File: config.mk
export PLATFORM = ihp-sg13g2
export DESIGN_NAME = logistic_iter_sched
export DESIGN_NICKNAME = d
export VERILOG_FILES = /design/src/rtl/logistic_pkg.sv /design/src/rtl/logistic_iter_sched_timer.sv /design/src/rtl/logistic_iter_sched.sv
export SDC_FILE = /design/constraint.sdc
export NUM_CORES = 1
export LEC_CHECK = 0
export BUFFER_PORTS_ARGS = -buffer_cell sg13g2_buf_2
export CAP_MARGIN = 15
export CELL_PAD_IN_SITES_DETAIL_PLACEMENT = 0
export CELL_PAD_IN_SITES_GLOBAL_PLACEMENT = 1
export CORE_MARGIN = 18
export CORE_UTILIZATION = 30
export CTS_CLUSTER_SIZE = 5
export DETAILED_ROUTE_END_ITERATION = 8
export GPL_TIMING_DRIVEN = 0
export HOLD_SLACK_MARGIN = 0.02
export PLACE_DENSITY = 0.62
export SKIP_LAST_GASP = 1
export SLEW_MARGIN = 10
export SYNTH_ARGS = -nofsm -noshare
export SYNTH_HDL_FRONTEND = slang
export SYNTH_SLANG_ARGS = --single-unit
export TNS_END_PERCENT = 1
File: constraint.sdc
create_clock -name clk -period 2 [get_ports clk]
set_clock_uncertainty 0.05 [all_clocks]
set_input_delay 0.4 -clock clk [delete_from_list [all_inputs] [get_ports clk]]
set_output_delay 0.4 -clock clk [all_outputs]
set_load 0.01 [all_outputs]
File: src/rtl/logistic_pkg.sv
`default_nettype none
// +-------------------------------------------------------------------------+
// | logistic_pkg : shared types, width helpers and seed function for the     |
// |                logistic-map iteration scheduler.  Rev 1.0                |
// +-------------------------------------------------------------------------+
package logistic_pkg;

  typedef enum logic [2:0] {
    IDLE   = 3'd0,
    MUL_Y  = 3'd1,
    MUL_Z  = 3'd2,
    WRITE  = 3'd3,
    R_STEP = 3'd4
  } state_t;

  localparam int unsigned FRAC_DEFAULT = 16;
  localparam logic [31:0] ONE = 32'd1 << FRAC_DEFAULT;

  function automatic int unsigned x_width(input int unsigned frac);
    return frac;
  endfunction

  function automatic int unsigned r_width(input int unsigned frac);
    return frac + 2;
  endfunction

  function automatic int unsigned b_width(input int unsigned frac);
    return frac + 1;
  endfunction

  function automatic int unsigned p_width(input int unsigned frac);
    return 2 * frac + 3;
  endfunction

  function automatic logic [31:0] one_val(input int unsigned frac);
    return 32'd1 << frac;
  endfunction

  // A zero seed would pin the slot to the map's fixed point, so it becomes 1.
  function automatic logic [31:0] seed_x(input int unsigned base, input int unsigned step,
                                         input int unsigned idx, input int unsigned frac);
    logic [31:0] v;
    v = (base + idx * step) & (one_val(frac) - 32'd1);
    if (v == 32'd0) v = 32'd1;
    return v;
  endfunction

endpackage
`default_nettype wire

File: src/rtl/logistic_iter_sched_timer.sv
`default_nettype none
// +-------------------------------------------------------------------------+
// | logistic_frame_timer : free-running frame counter, one-cycle tick at the |
// |                        terminal count, frozen while disabled.  Rev 1.0   |
// +-------------------------------------------------------------------------+
module logistic_frame_timer #(
  parameter int unsigned ITER_LEN = 15361
) (
  input  logic clk,
  input  logic reset,
  input  logic i_enable,
  output logic o_tick
);

  localparam int unsigned CNT_W = (ITER_LEN > 1) ? $clog2(ITER_LEN) : 1;
  localparam logic [CNT_W-1:0] C_LAST = CNT_W'(ITER_LEN - 1);

  logic [CNT_W-1:0] r_cnt;

  always_ff @(posedge clk) begin
    if (reset) begin
      r_cnt <= '0;
    end else if (i_enable) begin
      r_cnt <= (r_cnt == C_LAST) ? '0 : r_cnt + CNT_W'(1);
    end
  end

  // Gated by enable so a frozen counter parked on the last value cannot repeat the tick.
  assign o_tick = i_enable && (r_cnt == C_LAST);

endmodule
`default_nettype wire

File: src/rtl/logistic_iter_sched.sv
`default_nettype none
// +-------------------------------------------------------------------------+
// | logistic_iter_sched : per-frame sweep of x' = r*x*(1-x) over all slots   |
// |                       through a shared req/ack multiplier.  Rev 1.0      |
// +-------------------------------------------------------------------------+
module logistic_iter_sched
  import logistic_pkg::*;
#(
  parameter int unsigned N_OSC     = 8,
  parameter int unsigned ITER_LEN  = 15361,
  parameter int unsigned FRAC      = 16,
  parameter int unsigned R_INIT    = 3 << FRAC,
  parameter int unsigned R_MAX     = (4 << FRAC) - 1,
  parameter int unsigned R_INC     = 2,
  parameter int unsigned SEED_BASE = 32'h8000,
  parameter int unsigned SEED_STEP = 32'h0101,
  localparam int unsigned IDX_W    = (N_OSC > 1) ? $clog2(N_OSC) : 1
) (
  input  logic                  clk,
  input  logic                  reset,
  input  logic                  i_enable,
  output logic                  o_mul_req,
  output logic [FRAC+1:0]       o_mul_a,
  output logic [FRAC:0]         o_mul_b,
  input  logic                  i_mul_ack,
  input  logic [2*FRAC+2:0]     i_mul_p,
  output logic                  o_upd_valid,
  output logic [IDX_W-1:0]      o_upd_idx,
  output logic [FRAC-1:0]       o_upd_x,
  output logic [FRAC+1:0]       o_r_out,
  output logic                  o_busy,
  output logic                  o_sweep_done,
  output logic                  o_overrun
);

  localparam int unsigned XW = x_width(FRAC);
  localparam int unsigned RW = r_width(FRAC);
  localparam int unsigned BW = b_width(FRAC);
  localparam int unsigned PW = p_width(FRAC);

  localparam logic [BW-1:0]    C_ONE_B  = BW'(one_val(FRAC));
  localparam logic [RW-1:0]    C_R_INIT = RW'(R_INIT);
  localparam logic [RW:0]      C_R_MAX  = (RW + 1)'(R_MAX);
  localparam logic [RW:0]      C_R_INC  = (RW + 1)'(R_INC);
  localparam logic [IDX_W-1:0] C_LAST   = IDX_W'(N_OSC - 1);

  state_t           r_state;
  state_t           w_state_nxt;
  logic [XW-1:0]    r_x [N_OSC];
  logic [IDX_W-1:0] r_idx;
  logic [XW-1:0]    r_y;
  logic [RW-1:0]    r_r;
  logic             r_mul_req;
  logic [RW-1:0]    r_mul_a;
  logic [BW-1:0]    r_mul_b;
  logic             r_upd_valid;
  logic [IDX_W-1:0] r_upd_idx;
  logic [XW-1:0]    r_upd_x;
  logic             r_busy;
  logic             r_sweep_done;
  logic             r_overrun;

  logic             w_tick;
  logic             w_ack;
  logic [XW-1:0]    w_x_cur;
  logic [XW-1:0]    w_y;
  logic [FRAC+2:0]  w_z_wide;
  logic [XW-1:0]    w_z;
  logic [RW:0]      w_r_sum;
  logic             w_unused_p_lsb;

  logistic_frame_timer #(
    .ITER_LEN (ITER_LEN)
  ) u_timer (
    .clk      (clk),
    .reset    (reset),
    .i_enable (i_enable),
    .o_tick   (w_tick)
  );

  assign w_ack          = i_mul_ack & r_mul_req;
  assign w_x_cur        = r_x[r_idx];
  assign w_y            = i_mul_p[2*FRAC-1:FRAC];
  assign w_z_wide       = i_mul_p[PW-1:FRAC];
  assign w_r_sum        = {1'b0, r_r} + C_R_INC;
  assign w_unused_p_lsb = ^i_mul_p[FRAC-1:0];

  // Saturate to just below 1.0, and never emit 0 (the map's absorbing fixed point).
  always_comb begin
    w_z = w_z_wide[XW-1:0];
    if (|w_z_wide[FRAC+2:FRAC]) begin
      w_z = '1;
    end else if (w_z_wide == '0) begin
      w_z = XW'(1);
    end
  end

  always_comb begin
    w_state_nxt = r_state;
    case (r_state)
      IDLE:    if (w_tick) w_state_nxt = MUL_Y;
      MUL_Y:   if (w_ack)  w_state_nxt = MUL_Z;
      MUL_Z:   if (w_ack)  w_state_nxt = WRITE;
      WRITE:   w_state_nxt = (r_idx == C_LAST) ? R_STEP : MUL_Y;
      R_STEP:  w_state_nxt = IDLE;
      default: w_state_nxt = IDLE;
    endcase
  end

  always_ff @(posedge clk) begin
    if (reset) r_state <= IDLE;
    else       r_state <= w_state_nxt;
  end

  // Each multiply spends one cycle with req low to load operands, then holds req until ack.
  always_ff @(posedge clk) begin
    if (reset) begin
      for (int i = 0; i < N_OSC; i++) begin
        r_x[i] <= XW'(seed_x(SEED_BASE, SEED_STEP, unsigned'(i), FRAC));
      end
      r_idx        <= '0;
      r_y          <= '0;
      r_r          <= C_R_INIT;
      r_mul_req    <= 1'b0;
      r_mul_a      <= '0;
      r_mul_b      <= '0;
      r_upd_valid  <= 1'b0;
      r_upd_idx    <= '0;
      r_upd_x      <= '0;
      r_busy       <= 1'b0;
      r_sweep_done <= 1'b0;
      r_overrun    <= 1'b0;
    end else begin
      r_upd_valid  <= 1'b0;
      r_sweep_done <= 1'b0;
      if (w_tick && (r_state != IDLE)) r_overrun <= 1'b1;
      case (r_state)
        IDLE: begin
          if (w_tick) begin
            r_busy <= 1'b1;
            r_idx  <= '0;
          end
        end
        MUL_Y: begin
          if (!r_mul_req) begin
            r_mul_req <= 1'b1;
            r_mul_a   <= RW'(w_x_cur);
            r_mul_b   <= C_ONE_B - BW'(w_x_cur);
          end else if (i_mul_ack) begin
            r_mul_req <= 1'b0;
            r_y       <= w_y;
          end
        end
        MUL_Z: begin
          if (!r_mul_req) begin
            r_mul_req <= 1'b1;
            r_mul_a   <= r_r;
            r_mul_b   <= BW'(r_y);
          end else if (i_mul_ack) begin
            r_mul_req    <= 1'b0;
            r_x[r_idx]   <= w_z;
            r_upd_valid  <= 1'b1;
            r_upd_idx    <= r_idx;
            r_upd_x      <= w_z;
          end
        end
        WRITE: begin
          if (r_idx == C_LAST) r_sweep_done <= 1'b1;
          else                 r_idx <= r_idx + IDX_W'(1);
        end
        R_STEP: begin
          r_r    <= (w_r_sum > C_R_MAX) ? C_R_INIT : w_r_sum[RW-1:0];
          r_busy <= 1'b0;
        end
        default: ;
      endcase
    end
  end

  assign o_mul_req    = r_mul_req;
  assign o_mul_a      = r_mul_a;
  assign o_mul_b      = r_mul_b;
  assign o_upd_valid  = r_upd_valid;
  assign o_upd_idx    = r_upd_idx;
  assign o_upd_x      = r_upd_x;
  assign o_r_out      = r_r;
  assign o_busy       = r_busy;
  assign o_sweep_done = r_sweep_done;
  assign o_overrun    = r_overrun;

endmodule
`default_nettype wire

# ---- After elaboration in Yosys (flattened, before gate mapping)
# Memory sizes are Yosys's and may differ from the RTL's. A register that Yosys moved wholly into a read port is not among the register bits.
# Cells that the tools add are included.
# Widths: inputs -> output; s select.
dict set report totals {
  regBits 113
  ramBits 128
  input_bits 39
  out_inout_bits 77
  elab_cells 87
  n_memories 1
}
# memory words width rd rd_clocked_by_memory_dff write_ports line_no
set memory_table {}
lappend memory_table {r_x 8 16 1 1 8 logistic_iter_sched.sv:49} ;# logic [XW-1:0] r_x [N_OSC];
dict set report classes {
  add_sub_neg 4
  magnitude_cmp 1
  eq_ne 12
  muxes 35
  bitwise_logic 2
  reduce_logical 18
}
# cell count
set ops {}
lappend ops {{$mux 18} 3}
lappend ops {{$mux 16} 3}
lappend ops {{$pmux 18 s2} 1}
lappend ops {{$mux 17} 2}
lappend ops {{$pmux 17 s2} 1}
lappend ops {{$mux 3} 9}
lappend ops {{$add 18x2->19 const B} 1}
lappend ops {{$gt 19x18->1 const B} 1}
lappend ops {{$logic_not 19->1} 1}
lappend ops {{$sub 17x16->17 const A} 1}
lappend ops {{$reduce_or 16->1} 1}
lappend ops {{$reduce_and 3->1} 5}
lappend ops {{$add 14x1->14 const B} 1}
lappend ops {{$eq 14x14->1 const B} 1}
lappend ops {{$mux 14} 1}
lappend ops {{$mux 1} 12}
lappend ops {{$ne 2x2->1 const B} 6}
lappend ops {{$pmux 3 s4} 1}
lappend ops {{$eq 3x2->1 const B} 2}
lappend ops {{$eq 3x3->1 const B} 2}
lappend ops {{$pmux 3 s2} 1}
lappend ops {{$reduce_bool 2->1} 3}
lappend ops {{$reduce_or 2->1} 2}
lappend ops {{$add 3x1->3 const B} 1}
lappend ops {{9 further kinds} 10}

# ---- Logic depth before layout (Yosys ltp)
# Gate-level depths: netlist of run 1.
dict set report logic_depth {
  depth_word 7
  mapped_depth 10
  mapped_depth_nobuf 6
}

# ---- By module
# A second synthesis of run 1 with hierarchy kept.
dict set report hier_totals {
  cells_unflattened 1181
  hier_area_um2 21674.7
}
# mod instances cells_per_inst area_per_inst_um2 seq_area_each_um2
set modules_own_cells {}
lappend modules_own_cells {logistic_iter_sched 1 1102 20352.0 11218.4}
lappend modules_own_cells {logistic_frame_timer 1 79 1322.7 685.8}

# ---- Least setup slack after synthesis of run 1
# Ideal clock, no wire load.
dict set report synth_path {
  path_kind {reg-to-reg}
  startpoint {reg (tool-made name)}
  endpoint {reg r_mul_b[15] (netlist: o_mul_b[15])}
  setup_ns 0.118
  t_arrival_ns 1.455
  t_required_ns 1.832
  path_slack_ns 0.377
  stages_incl_launch_ff 10
  path_buffers 3
  period_less_slack_ns 1.623
  cell_sequence {dfrbpq_1 -> buf_16 -> buf_16 -> mux4_1 -> mux2_1 -> nor4_1 -> and2_1 -> buf_8 -> nand4_1 -> and3_1}
}
# element line_no
set synth_rtl {}
lappend synth_rtl {{end signal: assignment} logistic_iter_sched.sv:148} ;# r_mul_b <= C_ONE_B - BW'(w_x_cur);
lappend synth_rtl {{end signal: assignment} logistic_iter_sched.sv:158} ;# r_mul_b <= BW'(r_y);
lappend synth_rtl {{end: declaration} logistic_iter_sched.sv:55} ;# logic [BW-1:0] r_mul_b;

==> out/metrics.csv, run 1 <==
stage;metric;value;unit
outcome;status;finished, final reports clean;
setup_path;r2r setup slk;0.05;ns
final_layout;proportion of layout cells with a drive suffix above 1;0.153;
floorplan;n_taps;0;
setup_path;Worst Setup Path Type;reg2reg;
setup_path;crit-path max FO;8;
timing;Sum Neg Setup Slack;0;ns
final_layout;area growth from synthesis to layout;29.7;%
final_layout;final core utilization;0.393;
setup_path;critical path, cell by cell;buf_4 -> buf_8 -> buf_8 -> buf_8 -> buf_8 -> mux2_2 -> or2_1 -> mux4_1 -> buf_2 -> or4_1 -> or3_1 -> nand3_1;
timing;final hold vios;0;
synth;YS warnings;1;
pwr;Clock Power Share;0.479;
synth;top cells by area, synth;dfrbpq_1 (54%), o21ai_1 (8.1%), nand3b_1 (5.7%), mux4_1 (5.5%), nor2_1 (3.8%);
synth;synth cell count leaders;dfrbpq_1 (243), o21ai_1 (196), nor2_1 (114), nand3b_1 (99), buf_1 (98);
floorplan;die height;307;um
clock_network;Clock Latency Late Sink;0.34;ns
clock_network;clk slew on worst S/H paths;0.02;ns
synth;sequential share of the synthesized area;0.540;
pwr;Int Pwr;10.9;mW
final_layout;non-filler cells, final;1708;
routing;vias per inst;5.84;
setup_path;Worst EP arrival;2.13;ns
pwr;Sw Pwr;2.00;mW
timing;clock period minus worst slack;1.95;ns
grt;vias in the first global route;10549;
timing;slew margin rel.;0.820;
clock_network;CTS H-Tree Depth;3;
final_layout;Layout fillers;4526;
clock_network;clock root buffer;buf_8;
timing;Finish-stage setup viols;0;
synth;post-synthesis xor/xnor area fraction;0.0211;
clock_network;clk sink count;243;
floorplan;initial core utilization;0.303;
routing;router iterations before antenna repair;4;
worst_hold_path;Worst Hold Path Cells;3;
synth;post-synthesis mux area share;0.0777;
routing;DRT Wirelength;57100;um
pwr;Combinational Power Share;0.018;
floorplan;die area;94300;um^2
pwr;Switching Fraction;0.155;
synth;FF+latch count, synth;243;
setup_path;reg2reg end;o_mul_b[14]$_SDFFE_PP0P_;
floorplan;die width;307;um
clock_network;Num CTS Buffers;58;
synth;ys flop type;dfrbpq_1;
clock_network;TritonCTS clock tree;done;
synth;largest family of logic cells by synthesized area;simple AND/OR/NAND/NOR gates;
grt;All-Layer GR Usage;0.0783;
synth;Synth top area share;0.540;
routing;WL/cell;33.4;um
place;Inst Count DP;1622;
grt;initial antenna violation count;0;
setup_path;Reg2Reg Depth;12;
synth;cells after synthesis;1185;
routing;first-iteration detailed-routing DRC count;402;
synth;Cell variety after synth;39;
timing;worst-margin pin slew;0.452;ns
routing;Metal4 wire length;931;um
worst_hold_path;Hold Path Sink;r_y[13]$_SDFFE_PP0P_;
synth;simple-gate share of the synthesized area;0.183;
run;Max-Cap Viols;0;
floorplan;Boundary Pins;116;
routing;number of vias in the routed layout;9974;
synth;Syn Std Cell Area;22000;um^2
synth;post-synthesis compound-gate area fraction;0.119;
worst_hold_path;min-delay worst type;in2reg;
setup_path;Worst path slowest cell;mux4_1;
timing;Setup WS post-layout;0.0460;ns
grt;largest net degree at the start of global routing;11;
routing;Final ANT Viol Nets;0;
place;routability cong.;0.465;
place;Port Buffers;97;
setup_path;CP Capture Type;register;
setup_path;required time of the worst setup path;2.18;ns
place;Post-DP HPWL;45100;um
pwr;Sequential Power Share;0.503;
clock_network;# hold bufs at CTS;0;
routing;DRC Markers;0;
setup_path;CP Launch Type;register;
timing;FMAX;512;MHz
routing;Metal3 WL;26800;um
setup_path;CP most frequent cell;buf_8;
timing;final worst-path cycle share;0.977;
grt;total gr overflow;0;
clock_network;Clock Tree Buf Depth;3;
place;Post-Place Setup Slack;-0.874;ns
worst_hold_path;Worst Hold Launch;i_mul_p[29];
synth;Synth area leader;dfrbpq_1;
pwr;worst vdd ir;21400;uV
pwr;power density over cell area;452;nW/um^2
grt;first-pass GRT wire length;82000;um
floorplan;Placeable Area;72700;um^2
synth;Post-Syn Area per Cell;18.6;um^2
pwr;Leak Pwr;2920;nW
floorplan;# rows;71;
timing;max-fanout violation count;0;
timing;RSZ-0062 raised after global routing;true;
final_layout;final net count;1741;
synth;most frequent cell after synthesis;dfrbpq_1;
final_layout;n_diodes;0;
timing;Max Slew Vio Count;0;
routing;WL Metal2;29300;um
setup_path;max incr delay on CP;0.24;ns
[power by group through the flow]
stage / clock [mW] / combinational [mW] / sequential, mW
2_1_floorplan: 0 / 0.132 / 6.54
3_3_place_gp: 0 / 0.215 / 6.55
3_5_place_dp: 0 / 0.232 / 6.55
4_1_cts: 6.22 / 0.233 / 6.50
5_1_grt: 6.43 / 0.266 / 6.49
6_report: 6.19 / 0.238 / 6.50
[cell usage in the layout, fill, tap and decap left out, types with 54 or more instances in the layout]
master and count:
buf_2 143, dfrbpq_1 243, nand3b_1 99, tiehi 243, buf_16 59, a21oi_1 54, nand2_1 82, nor2_1 114
buf_1 174, o21ai_1 196
[metrics by stage]
stage                     total power, mW  area, um^2  hold WS [ns]
after floorplan                      6.68       23800         0.224
after CTS                            13.0       28300         0.177
final                                12.9       28600         0.204
after global placement               6.76       24700         0.224
after detailed placement             6.78       25400         0.231
after global routing                 13.2       28600         0.178
[timing repair]
action,4_1_cts,5_1_grt
pin swaps,3,6
resized for setup,28,50
gates cloned,0,0
setup buffers,8,11
setup endpoints to repair,166,167
[sequential cells by signal, summed over array words and instances (netlist names), 3 cells and up, named ones only]
register / cells
o_upd_x: 16
o_mul_b: 17
u_timer.r_cnt: 14
r_x: 128
o_mul_a: 18
o_upd_idx: 3
o_r_out: 17
r_y: 16
r_state: 3
r_idx: 3
[how the worst max path moves through the flow]
| stage | from | endpoint | slack [ns] | cells past startpoint |
|---|---|---|---|---|
| 2_1_floorplan | register | o_mul_b[15]$_SDFFE_PP0P_ | 0.38 | 9 |
| 3_3_place_gp | reset | r_x[3][8]$_SDFFCE_PN1P_ | -0.09 | 8 |
| 3_5_place_dp | register | o_mul_b[15]$_SDFFE_PP0P_ | -0.87 | 13 |
| 4_1_cts | o_mul_req$_SDFFE_PP0P_ | r_x[1][13]$_SDFFCE_PN0P_ | -0.11 | 11 |
| 5_1_grt | register | o_mul_b[15]$_SDFFE_PP0P_ | -0.05 | 12 |
| 6_report | register | o_mul_b[14]$_SDFFE_PP0P_ | 0.05 | 12 |
[per-layer routing]
layer   share of wire  vias to the layer above  GRT usage
Metal1              -                     5194          -
Metal2           0.51                     4625      0.181
Metal3           0.47                      155      0.135
Metal4          0.016                        0   0.000813
Metal5              0                        -          0
[worst max-delay path, delay by kind of cell (launching register included)]
| kind | cells | cell delay [ns] |
|---|---|---|
| flops | 1 | 0.17 |
| mux | 2 | 0.45 |
| buf+inv | 6 | 0.63 |
| simple gates | 4 | 0.53 |
[layout make-up]
class                   instances  area (um^2)  share of cell area
plain buffers                 128         1210              0.0423
clock buffers                  65         2750              0.0963
clock inverters                 1         7.26            0.000254
inverters                      19          103             0.00362
multi-input cells             793         8890               0.311
flip-flops and latches        243        11900               0.417
tie cells                     244         1770              0.0620
repair buffers                215         1940              0.0678
[cell families (layout without fill, tap and decap cells)]
logic type | after synthesis | after routing
AO/OA/AOI/OAI | 276 | 276
XOR/XNOR | 32 | 32
buffers and inverters | 147 | 428
flip-flops | 243 | 243
multiplexers | 59 | 59
other | 2 | 244
AND/OR/NAND/NOR | 426 | 426
Power figures use the tool's default switching activity.
==> run 2, diff against run 1 <==
- RECOVER_POWER: not set -> 100
- REMOVE_ABC_BUFFERS: not set -> 1
==> run 2 against run 1 <==
Hold slack gained 0.024 ns. Setup slack improved by 0.055 ns. Via count is 2.5% lower. Combinational power fell by 13%. First-iteration DRC count grew 5.5%. Global-route usage fell by 0.65 points. Critical path depth fell by 4. Final cell count is 5.2% lower. Sequential power barely moved. Non-clock buffer count is 88 lower. Die area did not move. Highest routed layer is now Metal5.
==> out/metrics.csv, run 2 (same netlist as run 1, synthesis figures left out) <==
stage;metric;value;unit;change
worst_hold_path;min-delay worst type;in2reg;;unchanged
pwr;power density over cell area;470;nW/um^2;was 452 nW/um^2
timing;Finish-stage setup viols;0;;unchanged
final_layout;most frequent cells in the layout;tiehi (243), dfrbpq_1 (240), o21ai_1 (196);;was dfrbpq_1 (243), tiehi (243), o21ai_1 (196)
pwr;Int Pwr;10.9;mW;about the same
final_layout;Layout fillers;4604;;was 4526
timing;slew margin rel.;0.833;;was 0.820
floorplan;initial core utilization;0.303;;unchanged
final_layout;area growth from synthesis to layout;24.7;%;was 29.7%
pwr;Final Total Pwr;12.9;mW;about the same
final_layout;final net count;1653;;was 1741
timing;worst-margin pin slew;0.418;ns;was 0.452 ns
floorplan;Placeable Area;72700;um^2;unchanged
clock_network;clk sink count;243;;unchanged
timing;max-fanout violation count;0;;unchanged
pwr;worst vdd ir;12300;uV;was 21400 uV
setup_path;Buffers & Inverters on Critical Path;2;;was 6
final_layout;max reg flops;128;;unchanged
run;Max-Cap Viols;0;;unchanged
pwr;Switching Fraction;0.154;;was 0.155
timing;Setup WS post-layout;0.101;ns;was 0.0460 ns
setup_path;Worst Setup Path Type;reg2reg;;unchanged
setup_path;Worst path slowest cell;mux4_1;;unchanged
pwr;Sw Pwr;1.99;mW;was 2.00 mW
floorplan;n_taps;0;;unchanged
grt;vias in the first global route;10376;;was 10549
grt;initial antenna violation count;0;;unchanged
final_layout;n_diodes;0;;unchanged
grt;first-pass GRT wire length;77200;um;was 82000 um
clock_network;Clock Latency Late Sink;0.33;ns;was 0.34 ns
clock_network;Clock Tree Buf Depth;3;;unchanged
setup_path;Top delay family on crit path;multiplexers;;was buffers and inverters
pwr;Sequential Power Share;0.503;;about the same
setup_path;CP most frequent cell;mux2_1;;was buf_8
setup_path;critical path, cell by cell;buf_4 -> mux4_1 -> mux2_1 -> nor4_2 -> buf_1 -> nand4_1 -> mux2_1 -> o21ai_1;;was buf_4 -> buf_8 -> buf_8 -> buf_8 -> buf_8 -> mux2_2 -> or2_1 -> mux4_1 -> buf_2 -> or4_1 -> or3_1 -> nand3_1
grt;largest net degree at the start of global routing;9;;was 11
setup_path;max incr delay on CP;0.27;ns;was 0.24 ns
routing;WL/cell;32.0;um;was 33.4 um
floorplan;die height;307;um;unchanged
final_layout;commonest non-fill, non-tap cell in the layout;tiehi;;
timing;final worst-path cycle share;0.949;;was 0.977
routing;router iterations before antenna repair;5;;was 4
timing;final hold vios;0;;unchanged
routing;DRC Markers;0;;unchanged
floorplan;die width;307;um;unchanged
final_layout;Top reg by flops;r_x;;unchanged
place;Port Buffers;98;;was 97
timing;Max Slew Vio Count;0;;unchanged
final_layout;proportion of layout cells with a drive suffix above 1;0.0951;;was 0.153
clock_network;clk slew on worst S/H paths;0.02;ns;about the same
pwr;Combinational Power Share;0.016;;was 0.018
floorplan;die area;94300;um^2;unchanged
clock_network;TritonCTS clock tree;done;;unchanged
setup_path;crit-path max FO;8;;unchanged
setup_path;CP Capture Type;register;;unchanged
floorplan;# rows;71;;unchanged
clock_network;Num CTS Buffers;58;;unchanged
pwr;Clock Power Share;0.480;;was 0.479
pwr;Leak Pwr;2960;nW;was 2920 nW
setup_path;Worst EP arrival;2.05;ns;was 2.13 ns
timing;Hold Slack;0.228;ns;was 0.204 ns
place;Post-DP HPWL;39300;um;was 45100 um
place;Post-Place Setup Slack;-0.610;ns;was -0.874 ns
routing;number of vias in the routed layout;9727;;was 9974
routing;DRT Wirelength;51900;um;was 57100 um
floorplan;Boundary Pins;116;;unchanged
timing;RSZ-0062 raised after global routing;true;;unchanged
timing;clock period minus worst slack;1.90;ns;was 1.95 ns
grt;All-Layer GR Usage;0.0718;;was 0.0783
clock_network;CTS H-Tree Depth;3;;unchanged
grt;total gr overflow;0;;unchanged
routing;first-iteration detailed-routing DRC count;424;;was 402
setup_path;r2r setup slk;0.10;ns;was 0.05 ns
place;routability cong.;0.469;;was 0.465
outcome;status;finished, final reports clean;;unchanged
setup_path;required time of the worst setup path;2.15;ns;was 2.18 ns
final_layout;register area;11900;um^2;about the same
final_layout;multi-input logic area;8880;um^2;was 8890 um^2
routing;vias per inst;6.00;;was 5.84
routing;Final ANT Viol Nets;0;;unchanged
timing;FMAX;527;MHz;was 512 MHz
final_layout;final core utilization;0.378;;was 0.393
setup_path;CP Launch Type;register;;unchanged
clock_network;clock root buffer;buf_8;;unchanged
-- run 2: cell count changes in the layout (fill, tap and decap cells not counted), sizes merged --
| cell | delta |
|---|---|
| buf | -88 |
-- run 2: worst paths after layout --
path / from / to / cells past startpoint
min reg2reg: o_overrun$_SDFFE_PP0P_ / o_overrun$_SDFFE_PP0P_ / 2
min: i_mul_p[24] / r_y[8]$_SDFFE_PP0P_ / 3
max reg2reg: register / o_mul_b[11]$_SDFFE_PP0P_ / 8
max: register / o_mul_b[11]$_SDFFE_PP0P_ / 8
-- run 2: layout make-up --
class,instances,share of cell area
clock inverter,1,0.000264
multi-input combinational,793,0.323
sequential,243,0.433
timing repair buffer,255,0.0747
tie,244,0.0645
clock buffer,65,0.100
inverter,19,0.00376
-- run 2: power groups by stage --
stage | clock network, mW | registers (mW) | logic, mW
floorplan | 0 | 6.54 | 0.0948
global placement | 0 | 6.55 | 0.228
detailed placement | 0 | 6.55 | 0.203
CTS | 6.25 | 6.50 | 0.203
global route | 6.46 | 6.49 | 0.235
finish | 6.20 | 6.50 | 0.207
-- run 2: timing repair --
item                                    CTS  global route
hold endpoints to repair                  0             0
endpoints found under the setup margin  121           156
hold buffers                              0             0
resized for setup                        36            35
setup buffers                             8             0
pin swaps                                 5             2
-- run 2: worst reg2reg max path, stage delays in order (launching register included) --
cell and delay, ns:
dfrbpq_2 0.26, buf_4 0.20, mux4_1 0.27, mux2_1 0.22
nor4_2 0.22, buf_1 0.15, nand4_1 0.17, mux2_1 0.18
o21ai_1 0.05
-- run 2: metrics by stage --
| step | instances | TNS (ns) | instance area [um^2] |
|---|---|---|---|
| CTS | 1622 | -1.03 | 27500 |
| global placement | 1397 | -389.81 | 23500 |
| floorplan | 1299 | -3.21 | 22600 |
| global route | 1620 | -0.530 | 27500 |
| finish | 1620 | 0 | 27500 |
| detailed placement | 1549 | -53.57 | 24600 |
-- run 2: metal layers --
| metal | wire (um) | global-route usage |
|---|---|---|
| Metal2 | 26800 | 0.170 |
| Metal3 | 24500 | 0.122 |
| Metal4 | 616 | 0 |
| Metal5 | 13 | 0 |
